## src/rtl/step_tracker_pro_if.sv

```systemverilog
// step_tracker_pro_if: step input, optional page button and display outputs of the step tracker
interface step_tracker_pro_if;
  logic       step_in;
`ifdef TRACKER_MANUAL_PAGE_EN
  logic       page_next;
`endif
  logic       si;
  logic [1:0] page;
  logic [4:0] bcd3, bcd2, bcd1, bcd0;
`ifdef TRACKER_MANUAL_PAGE_EN
  modport master (output step_in, page_next, input si, page, bcd3, bcd2, bcd1, bcd0);
  modport slave (input step_in, page_next, output si, page, bcd3, bcd2, bcd1, bcd0);
`else
  modport master (output step_in, input si, page, bcd3, bcd2, bcd1, bcd0);
  modport slave (input step_in, output si, page, bcd3, bcd2, bcd1, bcd0);
`endif
endinterface

```

## src/rtl/step_tracker_pro.sv

```systemverilog
// step_tracker_pro: pedometer with distance/activity stats on four rotating BCD pages; TRACKER_MANUAL_PAGE_EN adds the page_next button
module step_tracker_pro #(
  parameter int TICK_DIV      = 100_000_000,
  parameter int CNT_W         = 24,
  parameter int HALF_MILE_LOG = 10,
  parameter int THRESH_LO     = 32,
  parameter int THRESH_HI     = 64,
  parameter int WINDOW_SEC    = 9,
  parameter int HIGH_MIN_SEC  = 60,
  parameter int PAGE_SEC      = 2
) (
  input logic               sys_clk,
  input logic               reset,
  step_tracker_pro_if.slave bus
);
  localparam int DIV_W = $clog2(TICK_DIV);
  localparam int IDX_W = $clog2(WINDOW_SEC + 1);
  localparam int RUN_W = $clog2(HIGH_MIN_SEC + 1);
  localparam int PT_W  = $clog2(4 * PAGE_SEC + 1);
  localparam logic [1:0] P_STEPS  = 2'd0;
  localparam logic [1:0] P_DIST   = 2'd1;
  localparam logic [1:0] P_ACTIVE = 2'd2;
  localparam logic [1:0] P_HIGH   = 2'd3;

  logic [2:0]       step_sync_q;
  logic             step_pulse_q;
  logic [DIV_W-1:0] div_q, div_d;
  logic             tick;
  logic [CNT_W-1:0] total_q, total_d;
  logic [7:0]       sec_q, sec_d;
  logic [IDX_W-1:0] idx_q, idx_d, act_q, act_d;
  logic [RUN_W-1:0] run_q, run_d;
  logic [13:0]      high_q, high_d, high_inc;
  logic [14:0]      high_sum;
  logic             hi;
  logic [1:0]       page_q, page_d, page_nxt;
  logic [PT_W-1:0]  pt_q, pt_d;
  logic             press, hold, adv;
  logic [19:0]      bcd_q, bcd_d;
  logic [CNT_W-1:0] miles_full;
  logic [6:0]       miles;
  logic [13:0]      num;
  logic [15:0]      dig;

  function automatic logic [15:0] dd(input logic [13:0] v);
    logic [15:0] b;
    b = '0;
    for (int i = 13; i >= 0; i--) begin
      for (int k = 0; k < 4; k++)
        if (b[4*k +: 4] > 4'd4) b[4*k +: 4] = b[4*k +: 4] + 4'd3;
      b = {b[14:0], v[i]};
    end
    return b;
  endfunction

  // Synchronise the raw step input and emit one pulse per rising edge
  always_ff @(posedge sys_clk) begin
    if (reset) begin
      step_sync_q  <= '0;
      step_pulse_q <= 1'b0;
    end else begin
      step_sync_q  <= {step_sync_q[1:0], bus.step_in};
      step_pulse_q <= step_sync_q[1] & ~step_sync_q[2];
    end
  end

`ifdef TRACKER_MANUAL_PAGE_EN
  logic [2:0]      pn_sync_q;
  logic [PT_W-1:0] sus_q, sus_d;
  assign press = pn_sync_q[1] & ~pn_sync_q[2];
  assign hold  = sus_q != '0;
  assign sus_d = press ? PT_W'(4 * PAGE_SEC) : (tick && hold) ? sus_q - PT_W'(1) : sus_q;
  // Synchronise the page button and count down the auto-rotation suspension after a press
  always_ff @(posedge sys_clk) begin
    if (reset) begin
      pn_sync_q <= '0;
      sus_q     <= '0;
    end else begin
      pn_sync_q <= {pn_sync_q[1:0], bus.page_next};
      sus_q     <= sus_d;
    end
  end
`else
  assign press = 1'b0;
  assign hold  = 1'b0;
`endif

  assign tick = div_q == DIV_W'(TICK_DIV - 1);

  // Per-second statistics: saturating totals, activity window and sustained high-activity credit
  always_comb begin
    div_d    = tick ? '0 : div_q + DIV_W'(1);
    total_d  = (step_pulse_q && !(&total_q)) ? total_q + CNT_W'(1) : total_q;
    sec_d    = tick ? {7'd0, step_pulse_q} : (step_pulse_q && !(&sec_q)) ? sec_q + 8'd1 : sec_q;
    idx_d    = (tick && idx_q != IDX_W'(WINDOW_SEC)) ? idx_q + IDX_W'(1) : idx_q;
    act_d    = (tick && idx_q != IDX_W'(WINDOW_SEC) && sec_q > 8'(THRESH_LO)) ? act_q + IDX_W'(1) : act_q;
    hi       = sec_q >= 8'(THRESH_HI);
    run_d    = !tick ? run_q : !hi ? '0 : (run_q == RUN_W'(HIGH_MIN_SEC)) ? run_q : run_q + RUN_W'(1);
    high_inc = !(tick && hi) ? 14'd0 : (run_q == RUN_W'(HIGH_MIN_SEC - 1)) ? 14'(HIGH_MIN_SEC) :
               (run_q == RUN_W'(HIGH_MIN_SEC)) ? 14'd1 : 14'd0;
    high_sum = {1'b0, high_q} + {1'b0, high_inc};
    high_d   = (high_sum > 15'd9999) ? 14'd9999 : high_sum[13:0];
  end

  // Page rotation: a button press or PAGE_SEC ticks of the page timer advance one page
  always_comb begin
    page_nxt = (page_q == P_STEPS) ? P_DIST : (page_q == P_DIST) ? P_ACTIVE : (page_q == P_ACTIVE) ? P_HIGH : P_STEPS;
    adv      = press || (tick && !hold && pt_q == PT_W'(PAGE_SEC - 1));
    page_d   = adv ? page_nxt : page_q;
    pt_d     = (adv || hold) ? '0 : tick ? pt_q + PT_W'(1) : pt_q;
  end

  // Select the value of the shown page and convert it to four display digits
  always_comb begin
    miles_full = total_q >> (HALF_MILE_LOG + 1);
    miles      = (miles_full > CNT_W'(99)) ? 7'd99 : miles_full[6:0];
    num        = (page_q == P_STEPS) ? ((total_q > CNT_W'(9999)) ? 14'd9999 : total_q[13:0]) :
                 (page_q == P_DIST) ? 14'(miles) : (page_q == P_ACTIVE) ? 14'(act_q) : high_q;
    dig        = dd(num);
    bcd_d      = (page_q == P_DIST) ?
                 {1'b0, dig[7:4], 1'b0, dig[3:0], 5'h1F, total_q[HALF_MILE_LOG] ? 5'd5 : 5'd0} :
                 {1'b0, dig[15:12], 1'b0, dig[11:8], 1'b0, dig[7:4], 1'b0, dig[3:0]};
  end

  // State registers
  always_ff @(posedge sys_clk) begin
    if (reset) begin
      div_q   <= '0;
      total_q <= '0;
      sec_q   <= '0;
      idx_q   <= '0;
      act_q   <= '0;
      run_q   <= '0;
      high_q  <= '0;
      page_q  <= P_STEPS;
      pt_q    <= '0;
      bcd_q   <= '0;
    end else begin
      div_q   <= div_d;
      total_q <= total_d;
      sec_q   <= sec_d;
      idx_q   <= idx_d;
      act_q   <= act_d;
      run_q   <= run_d;
      high_q  <= high_d;
      page_q  <= page_d;
      pt_q    <= pt_d;
      bcd_q   <= bcd_d;
    end
  end

  assign bus.si   = total_q > CNT_W'(9999);
  assign bus.page = page_q;
  assign {bus.bcd3, bus.bcd2, bus.bcd1, bus.bcd0} = bcd_q;
endmodule

```

## src/flat_wrapper.sv

```systemverilog
// flat-port wrapper written by rule: the top's interface ports become plain ports
module step_tracker_pro_flat 
#(
  parameter int TICK_DIV      = 100_000_000,
  parameter int CNT_W         = 24,
  parameter int HALF_MILE_LOG = 10,
  parameter int THRESH_LO     = 32,
  parameter int THRESH_HI     = 64,
  parameter int WINDOW_SEC    = 9,
  parameter int HIGH_MIN_SEC  = 60,
  parameter int PAGE_SEC      = 2
)
  (sys_clk, reset, bus_step_in, bus_si, bus_page, bus_bcd3, bus_bcd2, bus_bcd1, bus_bcd0);
  step_tracker_pro_if bus_i ();
  input logic sys_clk;
  input logic reset;
  input wire logic [$bits(bus_i.step_in)-1:0] bus_step_in;
  output wire logic [$bits(bus_i.si)-1:0] bus_si;
  output wire logic [$bits(bus_i.page)-1:0] bus_page;
  output wire logic [$bits(bus_i.bcd3)-1:0] bus_bcd3;
  output wire logic [$bits(bus_i.bcd2)-1:0] bus_bcd2;
  output wire logic [$bits(bus_i.bcd1)-1:0] bus_bcd1;
  output wire logic [$bits(bus_i.bcd0)-1:0] bus_bcd0;
  assign bus_i.step_in = bus_step_in;
  assign bus_si = bus_i.si;
  assign bus_page = bus_i.page;
  assign bus_bcd3 = bus_i.bcd3;
  assign bus_bcd2 = bus_i.bcd2;
  assign bus_bcd1 = bus_i.bcd1;
  assign bus_bcd0 = bus_i.bcd0;
  step_tracker_pro #(.TICK_DIV(TICK_DIV), .CNT_W(CNT_W), .HALF_MILE_LOG(HALF_MILE_LOG), .THRESH_LO(THRESH_LO), .THRESH_HI(THRESH_HI), .WINDOW_SEC(WINDOW_SEC), .HIGH_MIN_SEC(HIGH_MIN_SEC), .PAGE_SEC(PAGE_SEC)) u_core (.sys_clk(sys_clk), .reset(reset), .bus(bus_i));
endmodule
```

## config.mk

```make
export PLATFORM = asap7
export DESIGN_NAME = step_tracker_pro_flat
export DESIGN_NICKNAME = d
export VERILOG_FILES = /design/src/rtl/step_tracker_pro_if.sv /design/src/rtl/step_tracker_pro.sv /design/src/flat_wrapper.sv
export SDC_FILE = /design/constraint.sdc
export NUM_CORES = 1
export LEC_CHECK = 0
export ABC_AREA = 1
export CAP_MARGIN = 20
export CORE_MARGIN = 2.5
export CORE_UTILIZATION = 44
export CORNER = BC
export CTS_CLUSTER_SIZE = 30
export DETAILED_ROUTE_END_ITERATION = 8
export DONT_BUFFER_PORTS = 1
export HOLD_SLACK_MARGIN = 15.0
export PLACE_DENSITY = 0.65
export SLEW_MARGIN = 20
export SYNTH_ARGS = -nofsm -noshare
export SYNTH_HDL_FRONTEND = slang
export SYNTH_SLANG_ARGS = --single-unit
```

## constraint.sdc

```tcl
# times in ps, capacitances in fF
create_clock -name sys_clk -period 2090 [get_ports sys_clk]
set_clock_uncertainty 5 [all_clocks]
set_input_delay 104.5 -clock sys_clk [delete_from_list [all_inputs] [get_ports sys_clk]]
set_output_delay 104.5 -clock sys_clk [all_outputs]
set_load 5 [all_outputs]
```

## asap7_excerpts/config.mk

```make
# From asap7/config.mk (excerpt)
# The design's config.mk overrides what is set with ?=.
export DONT_USE_CELLS          = *x1p*_ASAP7* *xp*_ASAP7*
export DONT_USE_CELLS          += SDF* ICG*
export IO_PLACER_H             ?= M4
export IO_PLACER_V             ?= M5
export PLACE_DENSITY ?= 0.60
export MIN_ROUTING_LAYER       ?= M2
export MIN_CLK_ROUTING_LAYER   ?= M4
export MAX_ROUTING_LAYER       ?= M7
```

## asap7_excerpts/tech.lef

```lef
# From asap7/lef/asap7_tech_1x_201209.lef (excerpt)
LAYER M1
  TYPE ROUTING ;
  DIRECTION VERTICAL ;
  PITCH 0.036 ;
  WIDTH 0.018 ;
END M1
LAYER M2
  TYPE ROUTING ;
  DIRECTION HORIZONTAL ;
  WIDTH 0.018 ;
  PITCH 0.045 0.036 ;
END M2
LAYER M3
  TYPE ROUTING ;
  DIRECTION VERTICAL ;
  PITCH 0.036 ;
  WIDTH 0.018 ;
END M3
LAYER M4
  TYPE ROUTING ;
  DIRECTION HORIZONTAL ;
  PITCH 0.048 ;
  WIDTH 0.024 ;
END M4
LAYER M5
  TYPE ROUTING ;
  DIRECTION VERTICAL ;
  PITCH 0.048 ;
  WIDTH 0.024 ;
END M5
LAYER M6
  TYPE ROUTING ;
  DIRECTION HORIZONTAL ;
  PITCH 0.064 ;
  WIDTH 0.032 ;
END M6
LAYER M7
  TYPE ROUTING ;
  DIRECTION VERTICAL ;
  PITCH 0.064 ;
  WIDTH 0.032 ;
  TYPE ROUTING ;
  DIRECTION VERTICAL ;
END M7
# From asap7/lef/asap7sc7p5t_28_R_1x_220121a.lef (excerpt)
SITE asap7sc7p5t
  CLASS CORE ;
  SIZE 0.054 BY 0.270 ;
END asap7sc7p5t
```

## asap7_excerpts/setRC.tcl

```tcl
# From asap7/setRC.tcl (excerpt)
# Resistance in kohm and capacitance in fF, per um of wire. Final timing uses extracted values instead.
set_layer_rc -layer M2 -resistance 4.62311E-02 -capacitance 1.84542E-01
set_layer_rc -layer M3 -resistance 3.63251E-02 -capacitance 1.53955E-01
set_layer_rc -layer M4 -resistance 2.03083E-02 -capacitance 1.89434E-01
set_layer_rc -layer M5 -resistance 1.93005E-02 -capacitance 1.71593E-01
set_layer_rc -layer M6 -resistance 1.18619E-02 -capacitance 1.76146E-01
set_layer_rc -layer M7 -resistance 1.25311E-02 -capacitance 1.47030E-01
set_wire_rc -signal -resistance 3.23151E-02 -capacitance 1.73323E-01
set_wire_rc -clock -resistance 5.13971E-02 -capacitance 1.44549E-01
```

## asap7_excerpts/cells.lib

```liberty
/* An excerpt, not the whole library; the values are those that the flow read. Cells: for some kinds
   of gate, the type with the most instances after synthesis of the first run. Some cells of the
   worst setup path after layout of the first run are included. Some of that path's arcs have their
   delay table, in full. Further tables are examples, with their first few index points only. Units
   and nominal conditions, the same in each file, are given once. Everything else is left out. */
/* asap7/lib/NLDM/asap7sc7p5t_AO_RVT_FF_nldm_211120.lib.gz */
library (asap7sc7p5t_AO_RVT_FF_nldm_211120) {
  delay_model : table_lookup;
  capacitive_load_unit (1,ff);
  leakage_power_unit : "1pW";
  time_unit : "1ps";
  voltage_unit : "1V";
  nom_temperature : 0;
  nom_voltage : 0.77;
  operating_conditions (PVT_0P77V_0C) {
    process : 1;
    temperature : 0;
    voltage : 0.77;
  }
  lu_table_template (delay_template_7x7_x1) {
    variable_1 : input_net_transition;
    variable_2 : total_output_net_capacitance;
  }
  cell (AOI211x1_ASAP7_75t_R) {
    area : 0.17496;
    pin (Y) {
      direction : output;
      function : "(!A1 * !B * !C) + (!A2 * !B * !C)";
      max_capacitance : 46.08;
      timing () {
        related_pin : "A1";
        timing_sense : negative_unate;
        timing_type : combinational;
        cell_rise (delay_template_7x7_x1) {
          index_1 ("5, 10, 20, 40, 80, 160, 320");
          index_2 ("0.72, 1.44, 2.88, 5.76, 11.52, 23.04, 46.08");
          values ( \
            "9.62665, 12.3821, 17.8392, 28.7096, 50.4211, 93.8214, 180.618", \
            "10.6774, 13.4455, 18.9114, 29.787, 51.5153, 94.9047, 181.712", \
            "12.228, 15.1985, 20.75, 31.6366, 53.372, 96.795, 183.594", \
            "14.3028, 17.6668, 23.7779, 35.1305, 56.8557, 100.252, 186.946", \
            "16.9546, 21.0431, 28.0426, 40.792, 63.5269, 106.935, 193.62", \
            "20.3041, 25.5303, 34.3317, 49.126, 74.7932, 120.49, 207.18", \
            "24.6188, 31.2193, 42.3934, 60.795, 90.7578, 142.12, 235.147" \
          );
        }
      }
    }
    pin (A1) {
      direction : input;
      capacitance : 0.91577;
    }
    pin (A2) {
      direction : input;
      capacitance : 0.997;
    }
    pin (B) {
      direction : input;
      capacitance : 0.975073;
    }
    pin (C) {
      direction : input;
      capacitance : 1.05968;
    }
  }
}
/* asap7/lib/NLDM/asap7sc7p5t_INVBUF_RVT_FF_nldm_220122.lib.gz */
library (asap7sc7p5t_INVBUF_RVT_FF_nldm_211120) {
  cell (INVx1_ASAP7_75t_R) {
    area : 0.04374;
    leakage_power () {
      value : 32.6162;
    }
    pin (Y) {
      direction : output;
      function : "!A";
      max_capacitance : 46.08;
    }
    pin (A) {
      direction : input;
      capacitance : 0.683716;
    }
  }
}
/* asap7/lib/NLDM/asap7sc7p5t_SIMPLE_RVT_FF_nldm_211120.lib.gz */
library (asap7sc7p5t_SIMPLE_RVT_FF_nldm_250407) {
  lu_table_template (delay_template_7x7) {
    variable_1 : input_net_transition;
    variable_2 : total_output_net_capacitance;
  }
  cell (AND3x1_ASAP7_75t_R) {
    area : 0.08748;
    cell_leakage_power : 64.4823;
    leakage_power () {
      value : 64.4823;
    }
    pin (Y) {
      direction : output;
      function : "(A * B * C)";
      max_capacitance : 46.08;
    }
    pin (A) {
      direction : input;
      capacitance : 0.653322;
    }
    pin (B) {
      direction : input;
      capacitance : 0.612447;
    }
    pin (C) {
      direction : input;
      capacitance : 0.645417;
    }
  }
  cell (NAND2x1_ASAP7_75t_R) {
    area : 0.08748;
    cell_leakage_power : 73.0228;
    leakage_power () {
      value : 73.0228;
    }
    pin (Y) {
      direction : output;
      function : "(!A) + (!B)";
      max_capacitance : 46.08;
    }
    pin (A) {
      direction : input;
      capacitance : 1.07898;
    }
    pin (B) {
      direction : input;
      capacitance : 1.08055;
    }
  }
  cell (NAND2x2_ASAP7_75t_R) {
    area : 0.1458;
    pin (Y) {
      direction : output;
      function : "(!A) + (!B)";
      max_capacitance : 92.16;
      timing () {
        related_pin : "B";
        timing_sense : negative_unate;
        timing_type : combinational;
        cell_fall (delay_template_7x7) {
          index_1 ("5, 10, 20, 40, 80, 160, 320");
          index_2 ("1.44, 2.88, 5.76, 11.52, 23.04, 46.08, 92.16");
          values ( \
            "5.19586, 6.74077, 9.7204, 15.5943, 27.2733, 50.5912, 97.2108", \
            "6.33679, 8.18775, 11.2237, 17.1119, 28.8092, 52.1383, 98.758", \
            "7.66387, 10.1078, 13.9841, 20.1783, 31.9038, 55.2383, 101.869", \
            "9.16517, 12.4305, 17.5801, 25.558, 38.0818, 61.4642, 108.167", \
            "10.6479, 14.888, 21.7986, 32.4248, 48.6971, 73.8867, 120.57", \
            "11.4928, 17.1735, 26.2761, 40.5253, 62.1803, 94.8745, 145.462", \
            "10.3385, 17.9382, 30.049, 48.7805, 77.8976, 121.511, 187.362" \
          );
        }
      }
    }
    pin (A) {
      direction : input;
      capacitance : 2.09909;
    }
    pin (B) {
      direction : input;
      capacitance : 2.22176;
    }
  }
  cell (NOR2x1_ASAP7_75t_R) {
    area : 0.08748;
    cell_leakage_power : 45.8729;
    leakage_power () {
      value : 45.8729;
    }
    pin (Y) {
      direction : output;
      function : "(!A * !B)";
      max_capacitance : 46.08;
    }
    pin (A) {
      direction : input;
      capacitance : 1.08944;
    }
    pin (B) {
      direction : input;
      capacitance : 1.10419;
    }
  }
}
/* asap7/lib/NLDM/asap7sc7p5t_SEQ_RVT_FF_nldm_220123.lib */
library (asap7sc7p5t_SEQ_RVT_FF_nldm_220123) {
  power_lut_template (passive_power_template_7x1) {
    variable_1 : input_transition_time;
  }
  cell (DFFHQNx1_ASAP7_75t_R) {
    area : 0.2916;
    leakage_power () {
      value : 150.698;
    }
    pin (QN) {
      direction : output;
      function : "IQN";
      max_capacitance : 46.08;
    }
    pin (CLK) {
      direction : input;
      capacitance : 0.52201;
      internal_power () {
        when : "(!D * !QN)";
        fall_power (passive_power_template_7x1) {
          index_1 ("5, 10, 20");
          values ( \
            "0.729938, 0.724046, 0.718802" \
          );
        }
      }
    }
    pin (D) {
      direction : input;
      capacitance : 0.62135;
    }
    ff (IQN,IQNN) {
      clocked_on : "CLK";
      next_state : "!D";
    }
  }
}
```

---- After elaboration in Yosys (flattened, before gate mapping) ----
Cells that the tools add are included.
word-level totals
  bits in registers ....................... 117
  latch bits .............................. 0
  RAM bits ................................ 0
  ROM bits ................................ 0
  input port bits ......................... 3
  output and inout port bits .............. 23
  memories ................................ 0
operators by class
  $add $sub $neg .......................... 34
  $mul .................................... 0
  div/mod/pow operators ................... 0
  $lt $le $gt $ge ......................... 31
  equality and inequality tests ........... 8
  shifts and indexed selects .............. 0
  multiplexer cells ....................... 44
  bitwise logic cells ..................... 3
  reduce and logical (&&, ||, !) cells .... 17
operators with widths
  cell                                                                                  count
  14-bit two-way mux                                                                    7
  4-bit two-way mux                                                                     24
  4-bit by 3-bit greater-than comparator with 1-bit output (second input constant)      22
  4-bit by 2-bit adder with 4-bit output (second input constant)                        21
  27-bit by 1-bit adder with 27-bit output (second input constant)                      1
  27-bit == test (second input constant)                                                1
  24-bit by 1-bit adder with 24-bit output (second input constant)                      1
  24-bit by 14-bit greater-than comparator with 1-bit output (second input constant)    1
  24-bit AND reduction                                                                  1
  19-bit two-way mux                                                                    1
  14-bit by 14-bit adder with 15-bit output                                             1
  15-bit by 14-bit greater-than comparator with 1-bit output (second input constant)    1
  13-bit by 7-bit greater-than comparator with 1-bit output (second input constant)     1
  3-bit by 2-bit adder with 4-bit output (second input constant)                        3
  4-bit by 1-bit adder with 4-bit output (second input constant)                        3
  6-bit == test (second input constant)                                                 2
  3-bit greater-than comparator (second input constant)                                 4
  6-bit two-way mux                                                                     2
  3-bit two-way mux                                                                     3
  8-bit by 1-bit adder with 8-bit output (second input constant)                        1
  8-bit by 7-bit greater-or-equal comparator with 1-bit output (second input constant)  1
  8-bit by 6-bit greater-than comparator with 1-bit output (second input constant)      1
  8-bit AND reduction                                                                   1
  2-bit OR reduction                                                                    4
  17 further kinds                                                                      29

---- Longest topological paths before layout ----
Gate-level depths: netlist of the first run.
  depth in word-level cells ............... 27
  mapped depth ............................ 43

---- Least setup slack after synthesis of the first run ----
Ideal clock, no wire load.
  kind .................................... register to register
  start point ............................. register u_core.total_q[18]
  end point ............................... register u_core.bcd_q[13]
  arrival ................................. 712.3 ps
  data required time ...................... 2069.8 ps
  slack ................................... 1357.4 ps
  cell stages (with the launch flop) ...... 41
  path buffers ............................ 0
  period minus slack after synthesis ...... 732.6 ps
  cells stage by stage .................... DFFHQNx1 > NAND2x2 > NOR2x2 > NAND3x2 > NOR2x2 > NAND2x2 > OAI21x1 > NAND2x1 > OAI21x1 > OAI21x1 > AOI21x1 > OAI21x1 > NOR2x2 > AOI21x1 > NAND3x2 > OAI21x1 > NOR2x1 > OAI21x1 > [5 not listed] > AND2x2 > NAND2x1 > NAND2x1 > NAND2x1 > NOR2x1 > AOI21x1 > AND2x2 > AOI211x1 > NOR2x1 > NAND2x1 > NOR2x2 > NOR2x2 > XOR2x1 > INVx2 > NAND2x1 > OR2x2 > AO21x2 > NAND2x2
between the ends
  longest elaborated chain between the ends .. 26
RTL lines
  what                                                                                                                       RTL line                 source
  start: declaration                                                                                                         step_tracker_pro.sv:29   logic [CNT_W-1:0] total_q, total_d;
  start signal: assignment                                                                                                   step_tracker_pro.sv:140  total_q <= total_d;
  24-bit by 14-bit greater-than comparator with 1-bit output *                                                               -
  via bus_si                                                                                                                 flat_wrapper.sv:18       output wire logic [$bits(bus_i.si)-1:0] bus_si;
  14-bit two-way mux * (2 in series)                                                                                         step_tracker_pro.sv:117  num = (page_q == P_STEPS) ? ((total_q > CNT_W'(9999)) ? 14'd9999 : total_q[13:0]) :
  3-bit by 2-bit adder with 4-bit output / 3-bit greater-than comparator (equally long branches)                             step_tracker_pro.sv:50   if (b[4*k +: 4] > 4'd4) b[4*k +: 4] = b[4*k +: 4] + 4'd3;
  4-bit two-way mux                                                                                                          step_tracker_pro.sv:50
  4-bit by 2-bit adder with 4-bit output / 4-bit by 3-bit greater-than comparator with 1-bit output (equally long branches)  step_tracker_pro.sv:50
  4-bit two-way mux                                                                                                          step_tracker_pro.sv:50
  4-bit by 2-bit adder with 4-bit output / 4-bit by 3-bit greater-than comparator with 1-bit output (equally long branches)  step_tracker_pro.sv:50
  [10 not listed]                                                                                                            -
  4-bit two-way mux                                                                                                          step_tracker_pro.sv:50
  4-bit by 2-bit adder with 4-bit output / 4-bit by 3-bit greater-than comparator with 1-bit output (equally long branches)  step_tracker_pro.sv:50
  4-bit two-way mux                                                                                                          step_tracker_pro.sv:50
  4-bit by 2-bit adder with 4-bit output / 4-bit by 3-bit greater-than comparator with 1-bit output (equally long branches)  step_tracker_pro.sv:50
  4-bit two-way mux                                                                                                          step_tracker_pro.sv:50
  4-bit by 2-bit adder with 4-bit output / 4-bit by 3-bit greater-than comparator with 1-bit output (equally long branches)  step_tracker_pro.sv:50
  4-bit two-way mux                                                                                                          step_tracker_pro.sv:50
  19-bit two-way mux *                                                                                                       step_tracker_pro.sv:120  bcd_d = (page_q == P_DIST) ?
  end signal: assignment                                                                                                     step_tracker_pro.sv:137  bcd_q <= '0;
  end signal: assignment                                                                                                     step_tracker_pro.sv:148  bcd_q <= bcd_d;
  end: declaration                                                                                                           step_tracker_pro.sv:39   logic [19:0] bcd_q, bcd_d;
The timed path passes the listed nets; every way through them passes the cells marked *.
A chain may end at the register's enable or synchronous reset.

---- Worst setup path after layout of the first run ----
  start point ............................. register u_core.total_q[13]
  end point ............................... register u_core.bcd_q[6]
between the ends
  longest elaborated chain between the ends .. 26
RTL lines
  what                                                                                                                       RTL line
  24-bit by 14-bit greater-than comparator with 1-bit output *                                                               -
  via bus_si                                                                                                                 flat_wrapper.sv:18
  14-bit two-way mux * (2 in series)                                                                                         step_tracker_pro.sv:117
  3-bit by 2-bit adder with 4-bit output / 3-bit greater-than comparator (equally long branches)                             step_tracker_pro.sv:50
  4-bit two-way mux                                                                                                          step_tracker_pro.sv:50
  4-bit by 2-bit adder with 4-bit output / 4-bit by 3-bit greater-than comparator with 1-bit output (equally long branches)  step_tracker_pro.sv:50
  4-bit two-way mux                                                                                                          step_tracker_pro.sv:50
  4-bit by 2-bit adder with 4-bit output / 4-bit by 3-bit greater-than comparator with 1-bit output (equally long branches)  step_tracker_pro.sv:50
  [10 not listed]                                                                                                            -
  4-bit two-way mux                                                                                                          step_tracker_pro.sv:50
  4-bit by 2-bit adder with 4-bit output / 4-bit by 3-bit greater-than comparator with 1-bit output (equally long branches)  step_tracker_pro.sv:50
  4-bit two-way mux                                                                                                          step_tracker_pro.sv:50
  4-bit by 2-bit adder with 4-bit output / 4-bit by 3-bit greater-than comparator with 1-bit output (equally long branches)  step_tracker_pro.sv:50
  4-bit two-way mux                                                                                                          step_tracker_pro.sv:50
  4-bit by 2-bit adder with 4-bit output / 4-bit by 3-bit greater-than comparator with 1-bit output (equally long branches)  step_tracker_pro.sv:50
  4-bit two-way mux *                                                                                                        step_tracker_pro.sv:50
  19-bit two-way mux *                                                                                                       step_tracker_pro.sv:120
Marks and branches as above.

---- Use of the excerpt's cells after synthesis of the first run ----
instances and area
  cell                           count  area (um2)
  INVx1                          225    9.842
  DFFHQNx1                       114    33.242
  NOR2x1                         103    9.010
  NAND2x1                        89     7.786
  AND3x1                         87     7.611
  AOI211x1                       25     4.374
  NAND2x2                        13     1.895
  types not in the excerpt (34)  468    53.596
  total                          1124   127.356

---- Slew, load and delay along the final worst setup path of the first run ----
Extracted parasitics: loads include the wires, and delays are computed at the effective capacitance, not at the whole load.
start of the path
  kind .................................... register to register
  launch clock arrival .................... 64.0 ps
arc by arc
  cell             arc        transitions   input wire delay (ps)  slew at the input (ps)  fanout  load (fF)  cell delay (ps)  output arrival (ps)
  DFFHQNx1         CLK -> QN  rise -> fall  0.0                    10.9                    5       6.22       53.2             117.1
  INVx3            A -> Y     fall -> rise  0.5                    41.6                    5       5.97       17.7             135.3
  AOI21x1          A1 -> Y    rise -> fall  0.7                    22.6                    2       3.74       17.4             153.4
  NAND2x2          B -> Y     fall -> rise  0.3                    23.9                    2       3.49       14.7             168.3
  NOR2x2           A -> Y     rise -> fall  0.2                    22.4                    3       4.57       15.7             184.3
  NAND2x2          B -> Y     fall -> rise  0.1                    19.1                    7       11.81      24.4             208.8
  OAI21x1          A2 -> Y    rise -> fall  2.2                    42.9                    3       4.88       21.0             232.1
  NAND2x1          B -> Y     fall -> rise  0.3                    31.0                    2       2.45       18.7             251.0
  OAI21x1          B -> Y     rise -> fall  0.2                    27.3                    4       4.52       20.2             271.5
  OAI21x1          A2 -> Y    fall -> rise  0.4                    30.1                    2       2.35       17.1             288.9
  AOI21x1          A2 -> Y    rise -> fall  0.1                    24.5                    1       1.11       9.7              298.7
  OAI21x1          A2 -> Y    fall -> rise  0.1                    19.7                    3       4.68       21.2             319.9
  [14 not listed]  -          -             -                      -                       -       -          -                -
  OAI21x1          A2 -> Y    fall -> rise  0.1                    17.4                    3       3.55       17.8             617.2
  OAI21x1          A2 -> Y    rise -> fall  0.2                    27.1                    7       10.30      28.6             646.0
  NAND2x1          A -> Y     fall -> rise  1.9                    54.9                    2       2.41       26.1             674.0
  NOR2x1           B -> Y     rise -> fall  0.1                    29.4                    2       2.46       16.2             690.4
  OAI21x1          A2 -> Y    fall -> rise  0.1                    23.6                    1       2.24       15.6             706.1
  NAND2x2          B -> Y     rise -> fall  0.1                    20.7                    3       4.32       11.9             718.1
  AOI211x1         A1 -> Y    fall -> rise  0.4                    16.6                    2       2.38       18.1             736.6
  NOR2x1           B -> Y     rise -> fall  0.3                    29.8                    4       6.07       25.9             762.8
  NAND3x2          A -> Y     fall -> rise  0.6                    36.7                    4       5.24       22.2             785.6
  NAND2x2          B -> Y     rise -> fall  0.4                    27.1                    2       3.01       11.0             797.1
  XOR2x1           A -> Y     fall -> fall  0.2                    14.5                    2       2.54       21.4             818.7
  AOI21x1          A2 -> Y    fall -> rise  0.2                    21.4                    1       0.68       10.6             829.5
at the end point
  arrival ................................. 829.5 ps
  data required time ...................... 2135.8 ps
  slack ................................... 1306.3 ps

==> results by group, run 1 <==
Run status
  • Outcome: complete, no violations

Routing
  • Final WL: between 2000 and 2500 um
  • Via/cell ratio: 6.76
  • M3 wire length: ~1100 um
  • Routed vias: 8,513
  • Routed length per instance: approximately 1.7 um
  • Initial DRT Pass Iterations: 3
  • Iteration-0 DRC Markers: slightly above 100
  • Post-route ant nets: 0
  • # DRC: 0
  • M4 wire len: between 100 and 150 um
  • Wl on M2: 936 um

Worst hold path
  • Min-delay src: u_core.step_sync_q[0]
  • Worst Hold Class: reg -> reg
  • Sink of the worst hold path: u_core.step_sync_q[1]
  • Hold path depth: 1

Timing
  • Hold Fails Final Rpt: 0
  • FMAX: between 1000 and 1500 MHz
  • Unrepaired setup endpoints after global routing: false
  • Final worst path period share: 37.5%
  • Setup TNS: 0 ps
  • Final setup margin: around 1300 ps
  • Max_slew headroom: 62.0%
  • Final setup violation count: 0
  • Hold Slack: between 20 and 30 ps
  • Final slew viol count: 0
  • Tmin final: between 700 and 800 ps
  • Worst-Margin Slew: 122 ps

Final layout
  • Storage element area: 33.2 um2
  • Fill count: roughly 1.5k
  • Area of the multi-input gates: ~82 um2
  • Final Net Count: approximately 1.1k
  • ANT cells: 0
  • Post-layout util: between 40% and 50%
  • Most frequent cells in the layout: INVx1 (225), DFFHQNx1 (114), NOR2x1 (103), NAND2x1 (89), AND3x1 (87)
  • Commonest non-fill, non-tap cell in the layout: INVx1
  • Non-Filler Instances: 1,260
  • Final Instance Area: between 100 and 150 um2
  • Layout cell share with drive strength beyond 1: 21.7%
  • Layout area overhead: 6.61%

Placement
  • Detailed placement HPWL: around 1700 um
  • I/O Buffers: 0
  • Gpl congestion: about 0.56
  • Placement Cell Area: 129 um2
  • Setup WS pre-CTS: approximately 1300 ps
  • Placed Cells: between 1k and 1.5k

Global route
  • Largest net degree at the start of global routing: 35
  • GRT overflow: 0
  • Total track usage: ~5.5%
  • Vias in the first global route: a little over 8k
  • First-pass GRT wire length: 3640 um

Critical path
  • CP Launch Point: u_core.total_q[13]
  • R2R cell count: 37
  • Peak per-stage delay on the critical path: approximately 53 ps
  • Worst R2R Start: u_core.total_q[13]
  • Critical path's most frequent cell: OAI21x1
  • Critical path class: reg -> reg
  • CP required: around 2100 ps
  • R2r setup slk: approximately 1300 ps
  • Setup crit end kind: register
  • Critical path data arrival time: 830 ps
  • Type of origin of the critical path: register
  • CP max stage cell: DFFHQNx1
  • Critical-path maximum fanout: 9
  • Worst R2R End: u_core.bcd_q[6]

Clocking
  • CTS tree: built
  • Clock root cell: BUFx4
  • Post-CTS Resized: 0
  • Clock sink count: about 110
  • CTS Buf Count: 17
  • Hold_buf cts: 0
  • Clk slew on worst S/H paths: roughly 12 ps
  • H-Tree Depth: 4
  • Setup Fix Bufs, Post-CTS: 0
  • Worst-skew pair later-pin latency: 64 ps
  • Clock Path Buffers: 2

Synthesis
  • Xor/xnor cell area share of the yosys netlist: 4.30%
  • Adder-cell area share of the yosys netlist: less than 1%
  • #FFs+latches synth: 114
  • Library cells used by synthesis: just over 40
  • Seq/Total Area, Yosys: between 20% and 30%
  • Largest family of logic cells by synthesized area: simple AND/OR/NAND/NOR gates
  • Yosys warning count: 1
  • Syn Inst Count: about 1.1k
  • Post-synthesis simple-gate area fraction: between 30% and 40%
  • Top cells by area, synth: DFFHQNx1 (26%), INVx1 (7.7%), NOR2x1 (7.1%)
  • Cell taking the most area after synthesis: DFFHQNx1
  • Syn_area_per_cell: 0.113 um2
  • Synth Flop Type: DFFHQNx1
  • Post-synthesis compound-gate area fraction: between 20% and 30%
  • Area share of the largest cell type after synthesis: between 20% and 30%
  • Synthesized area: 127 um2
  • Share of flip-flops with an asynchronous set or reset: 0%

Pwr
  • Sequential power share: approximately two fifths
  • Net Sw Frac: a little under a fifth
  • Pleak: roughly 94 nW
  • Gate power share: about 1.8%
  • PD cells: 1520 mW/mm2
  • Pint: 0.167 mW
  • Worst vdd rail ir drop: ~0.00055 V
  • NetSw: ~0.039 mW
  • Clock share of power: ~58%
  • Design Power: about 0.21 mW

Floorplan
  • # IOs: 26
  • Die H: roughly 22 um
  • Initial Utilization: 44.9%
  • DIE WIDTH: 22.0 um
  • Core Footprint: about 280 um2
  • # rows: between 60 and 70
  • Die area: between 400 and 500 um2

Flow run
  • # Max-Cap Violations: 0
-- state kept, by name (all words and copies together) (netlist names) --
name,flops
u_core.step_sync_q,3
u_core.div_q,27
u_core.act_q,4
u_core.run_q,6
u_core.total_q,24
u_core.bus.page,2
u_core.high_q,14
u_core.sec_q,8
u_core.bcd_q,17
u_core.step_pulse_q,1
u_core.pt_q,4
u_core.idx_q,4
-- how the worst max path moves through the flow --
| stage | endpoint | cells past startpoint |
|---|---|---|
| CTS | u_core.bcd_q[16] | 37 |
| floorplan | u_core.bcd_q[13] | 40 |
| global route | u_core.bcd_q[13] | 39 |
| finish | u_core.bcd_q[6] | 37 |
| detailed placement | u_core.bcd_q[13] | 39 |
| global placement | u_core.bcd_q[12] | 40 |
-- critical path, delay by kind of cell (launching register included) --
| kind | cells | cell delay [ps] |
|---|---|---|
| xor+xnor | 1 | 21 |
| buf+inv | 1 | 18 |
| simple gates | 16 | 290 |
| flops | 1 | 53 |
| compound gates | 19 | 368 |
-- cell families after synthesis --
family,count (synthesis)
and+or+nand+nor,425
adders and majority gates,1
xor gates and xnor gates,34
DFF,114
buffers and inverters,261
AOI/OAI and AO/OA,288
other,1
-- cell type report --
| cell class | instances | area share (%) |
|---|---|---|
| tap | 124 | 2.66 |
| timing repair buffer | 1 | 0.0644 |
| multi-input combinational | 748 | 60.2 |
| clock inverter | 3 | 0.161 |
| tie | 3 | 0.0966 |
| sequential | 114 | 24.5 |
| clock buffer | 29 | 4.49 |
| inverter | 238 | 7.84 |
-- Yosys cell counts (2+ instances only) --
cell type  number
INVx1         225
DFFHQNx1      114
NOR2x1        103
NAND2x1        89
AND3x1         87
AOI21x1        64
OAI21x1        60
AND2x2         57
AO21x1         57
OA21x2         51
XOR2x2         30
AOI211x1       25
BUFx2          22
NOR2x2         14
NAND2x2        13
NAND3x1        12
AND5x1         11
AO31x2         11
INVx2          10
AND4x1          9
NOR3x1          8
OR4x1           8
OA211x2         7
OR2x2           5
NAND3x2         4
INVx3           3
OA31x2          3
OR5x1           3
AOI22x1         2
OA22x2          2
OAI22x1         2
OR3x1           2
XNOR2x2         2
XOR2x1          2
-- metal layers --
layer	vias up	global-route usage, %	share of wire (%)
M7	-	0	0
M6	0	0	0
M5	0	0.875	1.0
M4	32	1.34	5.9
M3	259	11.2	49
M2	4577	13.0	44
M1	3645	-	-
-- power groups by stage --
stage                     clock (mW)  sequential, mW  combinational, mW
after floorplan                    0          0.0855            0.00416
after global placement             0          0.0856            0.00360
after detailed placement           0          0.0856            0.00362
after CTS                      0.120          0.0831            0.00363
after global routing           0.124          0.0830            0.00383
final                          0.119          0.0831            0.00363
Note: power is estimated with default switching activity, not from simulation.
==> run 2, diff against run 1 <==
clock period = 790 ps   (was 2090 ps; I/O delays follow)
==> run 2 against run 1 <==
Effect of this change:
- fmax is 3.6% higher
- combinational power rose to 3.2 times the previous value
- largest cell class unchanged
- wire length is 0.28% higher
- critical path type unchanged
- sequential share of layout area down 0.31 points
==> results by group, run 2 (same netlist as run 1, synthesis figures left out) <==
Routing
  • Via/cell ratio: 6.71 (-0.61%)
  • Post-route ant nets: 0 (unchanged)
  • Routed vias: 8,548 (+0.41%)
  • Iteration-0 DRC Markers: 157 (+55%)
  • Routed length per instance: 1.69 um (-0.74%)
  • Initial DRT Pass Iterations: 3 (unchanged)
  • # DRC: 0 (unchanged)
  • Final WL: 2150 um (+0.28%)

Critical path
  • Peak per-stage delay on the critical path: 50 ps (-3 ps)
  • CP max stage cell: DFFHQNx1
  • Worst setup path end: u_core.bcd_q[6]
  • Type of origin of the critical path: register
  • R2R cell count: 35 (-5.4%)
  • Critical path's most frequent cell: OAI21x1
  • Worst R2R End: u_core.bcd_q[6]
  • Worst R2R Start: u_core.total_q[20]
  • Critical path class: reg -> reg
  • R2r setup slk: 34 ps (-1272 ps)
  • CP required: 832 ps (-1304 ps)
  • Critical path data arrival time: 798 ps (-31 ps)
  • Critical-path maximum fanout: 8 (-1)
  • Setup crit end kind: register
  • CP Launch Point: u_core.total_q[20]

Clocking
  • Clk slew on worst S/H paths: 12 ps (about the same)
  • Clock sink count: 114 (unchanged)
  • H-Tree Depth: 4 (unchanged)
  • Clock Path Buffers: 2 (unchanged)
  • CTS tree: built
  • Clock root cell: BUFx4
  • CTS Buf Count: 17 (unchanged)
  • Worst-skew pair later-pin latency: 62 ps (-2 ps)

Final layout
  • Final Net Count: 1,139 (+1.2%)
  • Layout area overhead: 8.06%
  • Commonest non-fill, non-tap cell in the layout: INVx1
  • Largest reg by FF count: u_core.div_q
  • Max FFs per register: 27 (unchanged)
  • Layout cell share with drive strength beyond 1: 23.0% (+1.2 points)
  • Fill count: 1,437 (-2.4%)
  • ANT cells: 0 (unchanged)
  • Post-layout util: 48.5% (+0.65 points)
  • Biggest registers after layout: u_core.div_q: 27 flops, u_core.total_q: 24 flops, u_core.bcd_q: 17 flops
  • Most frequent cells in the layout: INVx1 (225), DFFHQNx1 (112), NOR2x1 (102), NAND2x1 (88), AND3x1 (87)

Flow run
  • # Max-Cap Violations: 0 (unchanged)

Global route
  • Layer with the highest usage: M2
  • Routing usage on M2: 12.7% (-0.29 points)
  • Total track usage: 5.49% (-0.012 points)
  • GRT overflow: 0 (unchanged)
  • First-pass GRT wire length: 3630 um (-0.33%)
  • Largest net degree at the start of global routing: 34 (-2.9%)
  • M4 GRT Util: 1.52% (+0.18 points)
  • M3 Usage GRT: 11.4% (+0.17 points)
  • Vias in the first global route: 8,002 (-0.98%)

Placement
  • Gpl congestion: 0.534 (-3.8%)
  • Detailed placement HPWL: 1720 um (+0.64%)
  • I/O Buffers: 0 (unchanged)

Pwr
  • Pint: 0.463 mW (+180%)
  • Pleak: 96.2 nW (+2.5%)
  • Clock share of power: 59.7% (+1.8 points)
  • Design Power: 0.575 mW (+180%)
  • Sequential power share: 38.2% (-2.1 points)
  • Gate power share: 2.0% (+0.2 points)
  • PD cells: 4180 mW/mm2 (+180%)
  • Worst vdd rail ir drop: 0.00211 V (+290%)
  • NetSw: 0.112 mW (+190%)
  • Net Sw Frac: 19.4% (+0.45 points)

Timing
  • Final setup violation count: 0 (unchanged)
  • Max_slew headroom: 53.6% (-8.4 points)
  • Hold Fails Final Rpt: 0 (unchanged)
  • Final slew viol count: 0 (unchanged)
  • FMAX: 1320 MHz (+3.6%)
  • Setup TNS: 0 ps (unchanged)
  • Unrepaired setup endpoints after global routing: false
  • Tmin final: 756 ps (-27.5 ps)
  • Final worst path period share: 95.7% (+58 points)
  • Worst-Margin Slew: 149 ps (+26.8 ps)

Floorplan
  • Die area: 485 um2 (unchanged)
  • Die H: 22.0 um (unchanged)
  • Core Footprint: 284 um2 (unchanged)
  • # IOs: 26 (unchanged)
  • Initial Utilization: 44.9% (unchanged)
  • DIE WIDTH: 22.0 um (unchanged)
  • # rows: 62 (unchanged)

Worst hold path
  • Worst Hold Class: in -> reg

Run status
  • Outcome: complete, no violations
## run 2: changes by cell type in the layout (fill, tap and decap cells not counted), moves of 3 or more
cell | before | now
BUFx3 | 1 | 9
BUFx12 | 7 | 3
BUFx2 | 3 | 6
BUFx24 | 2 | 5
## run 2: final cells by class
type                       count  area [um2]  share of cell area (%)
tap                          124        3.62                    2.63
sequential                   114        33.3                    24.2
multi-input combinational    748        81.9                    59.5
tie                            3       0.131                  0.0953
timing repair buffer          14        1.15                   0.837
clock inverter                 4       0.394                   0.286
clock buffer                  28        6.56                    4.77
inverter                     238        10.6                    7.73
## run 2: routing by layer
layer | share of wire, % | vias to the layer above | wire, um
M1 | - | 3671 | -
M2 | 43 | 4596 | 921
M3 | 51 | 256 | 1090
M4 | 5.6 | 25 | 121
M5 | 0.88 | 0 | 19
M6 | 0 | 0 | 0
M7 | 0 | - | 0
## run 2: worst max-delay path: cells and delay by family (launching register included)
family                    cells  cell delay, ps
xor gates and xnor gates      2              57
buffers and inverters         3              41
DFF                           1              50
AOI/OAI and AO/OA            13             256
and+or+nand+nor              17             317
## run 2: power groups by stage
| stage | combinational, mW | clock (mW) | sequential, mW |
|---|---|---|---|
| finish | 0.0117 | 0.343 | 0.220 |
| global route | 0.0125 | 0.354 | 0.220 |
| CTS | 0.0118 | 0.346 | 0.220 |
| detailed placement | 0.00946 | 0 | 0.226 |
| global placement | 0.00944 | 0 | 0.226 |
| floorplan | 0.0109 | 0 | 0.226 |
## run 2: worst min-delay path by stage
stage	startpoint	end	slack, ps	cells past startpoint
floorplan	u_core.step_sync_q[0]	u_core.step_sync_q[1]	28	1
global placement	u_core.step_sync_q[0]	u_core.step_sync_q[1]	28	1
detailed placement	u_core.step_sync_q[0]	u_core.step_sync_q[1]	28	1
CTS	reset	u_core.sec_q[6]	16	2
global route	bus_step_in	u_core.step_sync_q[0]	18	5
finish	reset	u_core.sec_q[6]	17	2
## run 2: repair_timing
| action | in CTS | in global routing |
|---|---|---|
| setup buffers | 0 | 4 |
| gates resized for setup | 0 | 4 |
| hold endpoints to repair | 44 | 0 |
| hold buffers | 5 | 0 |
| setup endpoints to repair | 0 | 9 |
## run 2: metrics by stage
step / instances / cell area [um2] / hold WS, ps / setup slack (ps)
2_1_floorplan: 1126 / 127 / 27.8 / 57.4
3_3_place_gp: 1232 / 130 / 28.1 / 31.5
3_5_place_dp: 1232 / 130 / 28.2 / 21.6
4_1_cts: 1269 / 137 / 15.6 / 18.3
5_1_grt: 1273 / 138 / 17.8 / 0.308
6_report: 1273 / 138 / 16.9 / 33.8
==> run 3, diff against run 2 <==
CORE_UTILIZATION = 60   (was 44)
PLACE_DENSITY = 0.82   (was 0.65)
==> run 3 against run 2 <==
Effect of this change:
- sequential power barely moved
- first-iteration DRC count fell by 11%
- combinational power barely moved
- fmax barely moved
- largest power group unchanged
==> results by group, run 3 (same netlist as run 1, synthesis figures left out) <==
Clocking
  • CTS Buf Count: 17 (unchanged)
  • Clk slew on worst S/H paths: 11 ps (about the same)
  • Clock sink count: 114 (unchanged)
  • Worst-skew pair later-pin latency: 63 ps (about the same)
  • Clock Path Buffers: 2 (unchanged)
  • H-Tree Depth: 4 (unchanged)
  • Clock root cell: BUFx4
  • CTS tree: built

Critical path
  • Critical path data arrival time: 798 ps (about the same)
  • Type of origin of the critical path: register
  • Critical path class: reg -> reg
  • CP max stage cell: DFFHQNx2
  • Setup crit end kind: register
  • Peak per-stage delay on the critical path: 53 ps (+4 ps)
  • R2R cell count: 38 (+8.6%)
  • CP required: 833 ps (about the same)
  • Critical-path maximum fanout: 7 (-1)

Timing
  • Unrepaired setup endpoints after global routing: false
  • Final slew viol count: 0 (unchanged)
  • Hold Slack: 20.9 ps (+4.00 ps)
  • Final setup violation count: 0 (unchanged)
  • Final worst path period share: 95.7% (about the same)
  • Worst-Margin Slew: 137 ps (-11.1 ps)
  • Setup TNS: 0 ps (unchanged)
  • Max_slew headroom: 57.1% (+3.5 points)
  • Tmin final: 756 ps (-0.529 ps)
  • FMAX: 1320 MHz (about the same)
  • Hold Fails Final Rpt: 0 (unchanged)

Final layout
  • Max FFs per register: 27 (unchanged)
  • Post-layout util: 66.2% (+18 points)
  • Commonest non-fill, non-tap cell in the layout: INVx1
  • Layout area overhead: 8.04% (about the same)
  • Most frequent cells in the layout: INVx1 (225), DFFHQNx1 (111), NOR2x1 (102), NAND2x1 (89), AND3x1 (87)
  • Layout cell share with drive strength beyond 1: 23.7% (+0.73 points)
  • Biggest registers after layout: u_core.div_q: 27 flops, u_core.total_q: 24 flops, u_core.bcd_q: 17 flops
  • Final Net Count: 1,150 (+0.97%)
  • Largest reg by FF count: u_core.div_q
  • ANT cells: 0 (unchanged)

Placement
  • I/O Buffers: 0 (unchanged)
  • Detailed placement HPWL: 1670 um (-2.8%)
  • Gpl congestion: 0.563 (+5.4%)

Routing
  • Final WL: 2160 um (+0.33%)
  • Routed length per instance: 1.70 um (+0.88%)
  • Via/cell ratio: 6.99 (+4.1%)
  • Iteration-0 DRC Markers: 139 (-11%)
  • Initial DRT Pass Iterations: 4 (+1)
  • # DRC: 0 (unchanged)
  • Routed vias: 8,847 (+3.5%)
  • Post-route ant nets: 0 (unchanged)

Global route
  • Total track usage: 6.82% (+1.3 points)
  • M4 GRT Util: 1.35% (-0.17 points)
  • Vias in the first global route: 8,188 (+2.3%)
  • Largest net degree at the start of global routing: 35 (+2.9%)
  • First-pass GRT wire length: 3600 um (-0.69%)
  • M3 Usage GRT: 15.1% (+3.7 points)
  • Layer with the highest usage: M3
  • Routing usage on M2: 15.0% (+2.3 points)
  • GRT overflow: 0 (unchanged)

Floorplan
  • DIE WIDTH: 19.6 um (-11%)
  • Initial Utilization: 61.3% (+16 points)
  • Die area: 383 um2 (-21%)
  • Core Footprint: 208 um2 (-27%)
  • # rows: 53 (-15%)
  • # IOs: 26 (unchanged)
  • Die H: 19.6 um (-11%)

Worst hold path
  • Worst Hold Class: in -> reg
  • Hold path depth: 5 (+3)

Pwr
  • Pleak: 97.1 nW (+0.90%)
  • PD cells: 4050 mW/mm2 (-3.1%)
  • Worst vdd rail ir drop: 0.00206 V (-2.0%)

Flow run
  • # Max-Cap Violations: 0 (unchanged)

Run status
  • Outcome: complete, no violations
run 3: cell count changes in the layout (fill, tap and decap cells not counted):
cell | previous run | this run
BUFx2 | 6 | 7
INVx5 | 2 | 1
INVx6 | 1 | 0
INVx3 | 4 | 9
BUFx3 | 9 | 18
NAND2x2 | 14 | 13
DFFHQNx2 | 2 | 3
BUFx12 | 3 | 1
NAND2x1 | 88 | 89
DFFHQNx1 | 112 | 111
run 3: what timing repair did:
action	4_1_cts	5_1_grt
hold buffers	6	1
setup endpoints to repair	0	9
setup buffers	0	12
resized for setup	0	4
hold endpoints to repair	42	3
run 3: cell type report:
cell class | instances | area, um2
multi-input cells | 748 | 81.8
fillers | 1050 | 70.3
flip-flops and latches | 114 | 33.3
inverters | 238 | 10.6
clock buffers | 25 | 6.02
well taps | 106 | 3.09
repair buffers | 25 | 2.08
clock inverters | 7 | 0.539
tie cells | 3 | 0.131
run 3: worst paths after layout:
kind	start	end	slack (ps)
worst max-delay path	u_core.total_q[13]	u_core.bcd_q[7]	34
worst max register to register	u_core.total_q[13]	u_core.bcd_q[7]	34
worst min-delay path	bus_step_in	u_core.step_sync_q[0]	21
worst min register to register	u_core.step_sync_q[0]	u_core.step_sync_q[1]	25
run 3: routing by layer:
layer,vias to the layer above,routed length [um]
M4,33,145
M2,4778,840
M1,3692,-
M3,344,1140
M7,-,0
M5,0,29
M6,0,0
run 3: through the flow:
stage	setup WS [ps]	instances	power [mW]	cell area, um2
finish	34.3	1266	0.557	138
global placement	32.8	1215	0.236	129
global route	0.617	1266	0.566	138
CTS	18.8	1253	0.558	136
floorplan	57.4	1126	0.237	127
detailed placement	20.6	1215	0.236	129
run 3: critical path, delay by kind of cell, from the launching register on:
kind,cells,cell delay (ps)
DFF,1,53
xor gates and xnor gates,1,39
buffers and inverters,3,41
and+or+nand+nor,16,277
AOI/OAI and AO/OA,18,313
run 3: power breakdown:
group          switching (mW)  internal (mW)
clock                   0.103          0.223
combinational         0.00770        0.00420
sequential           0.000615          0.219
total                   0.111          0.446
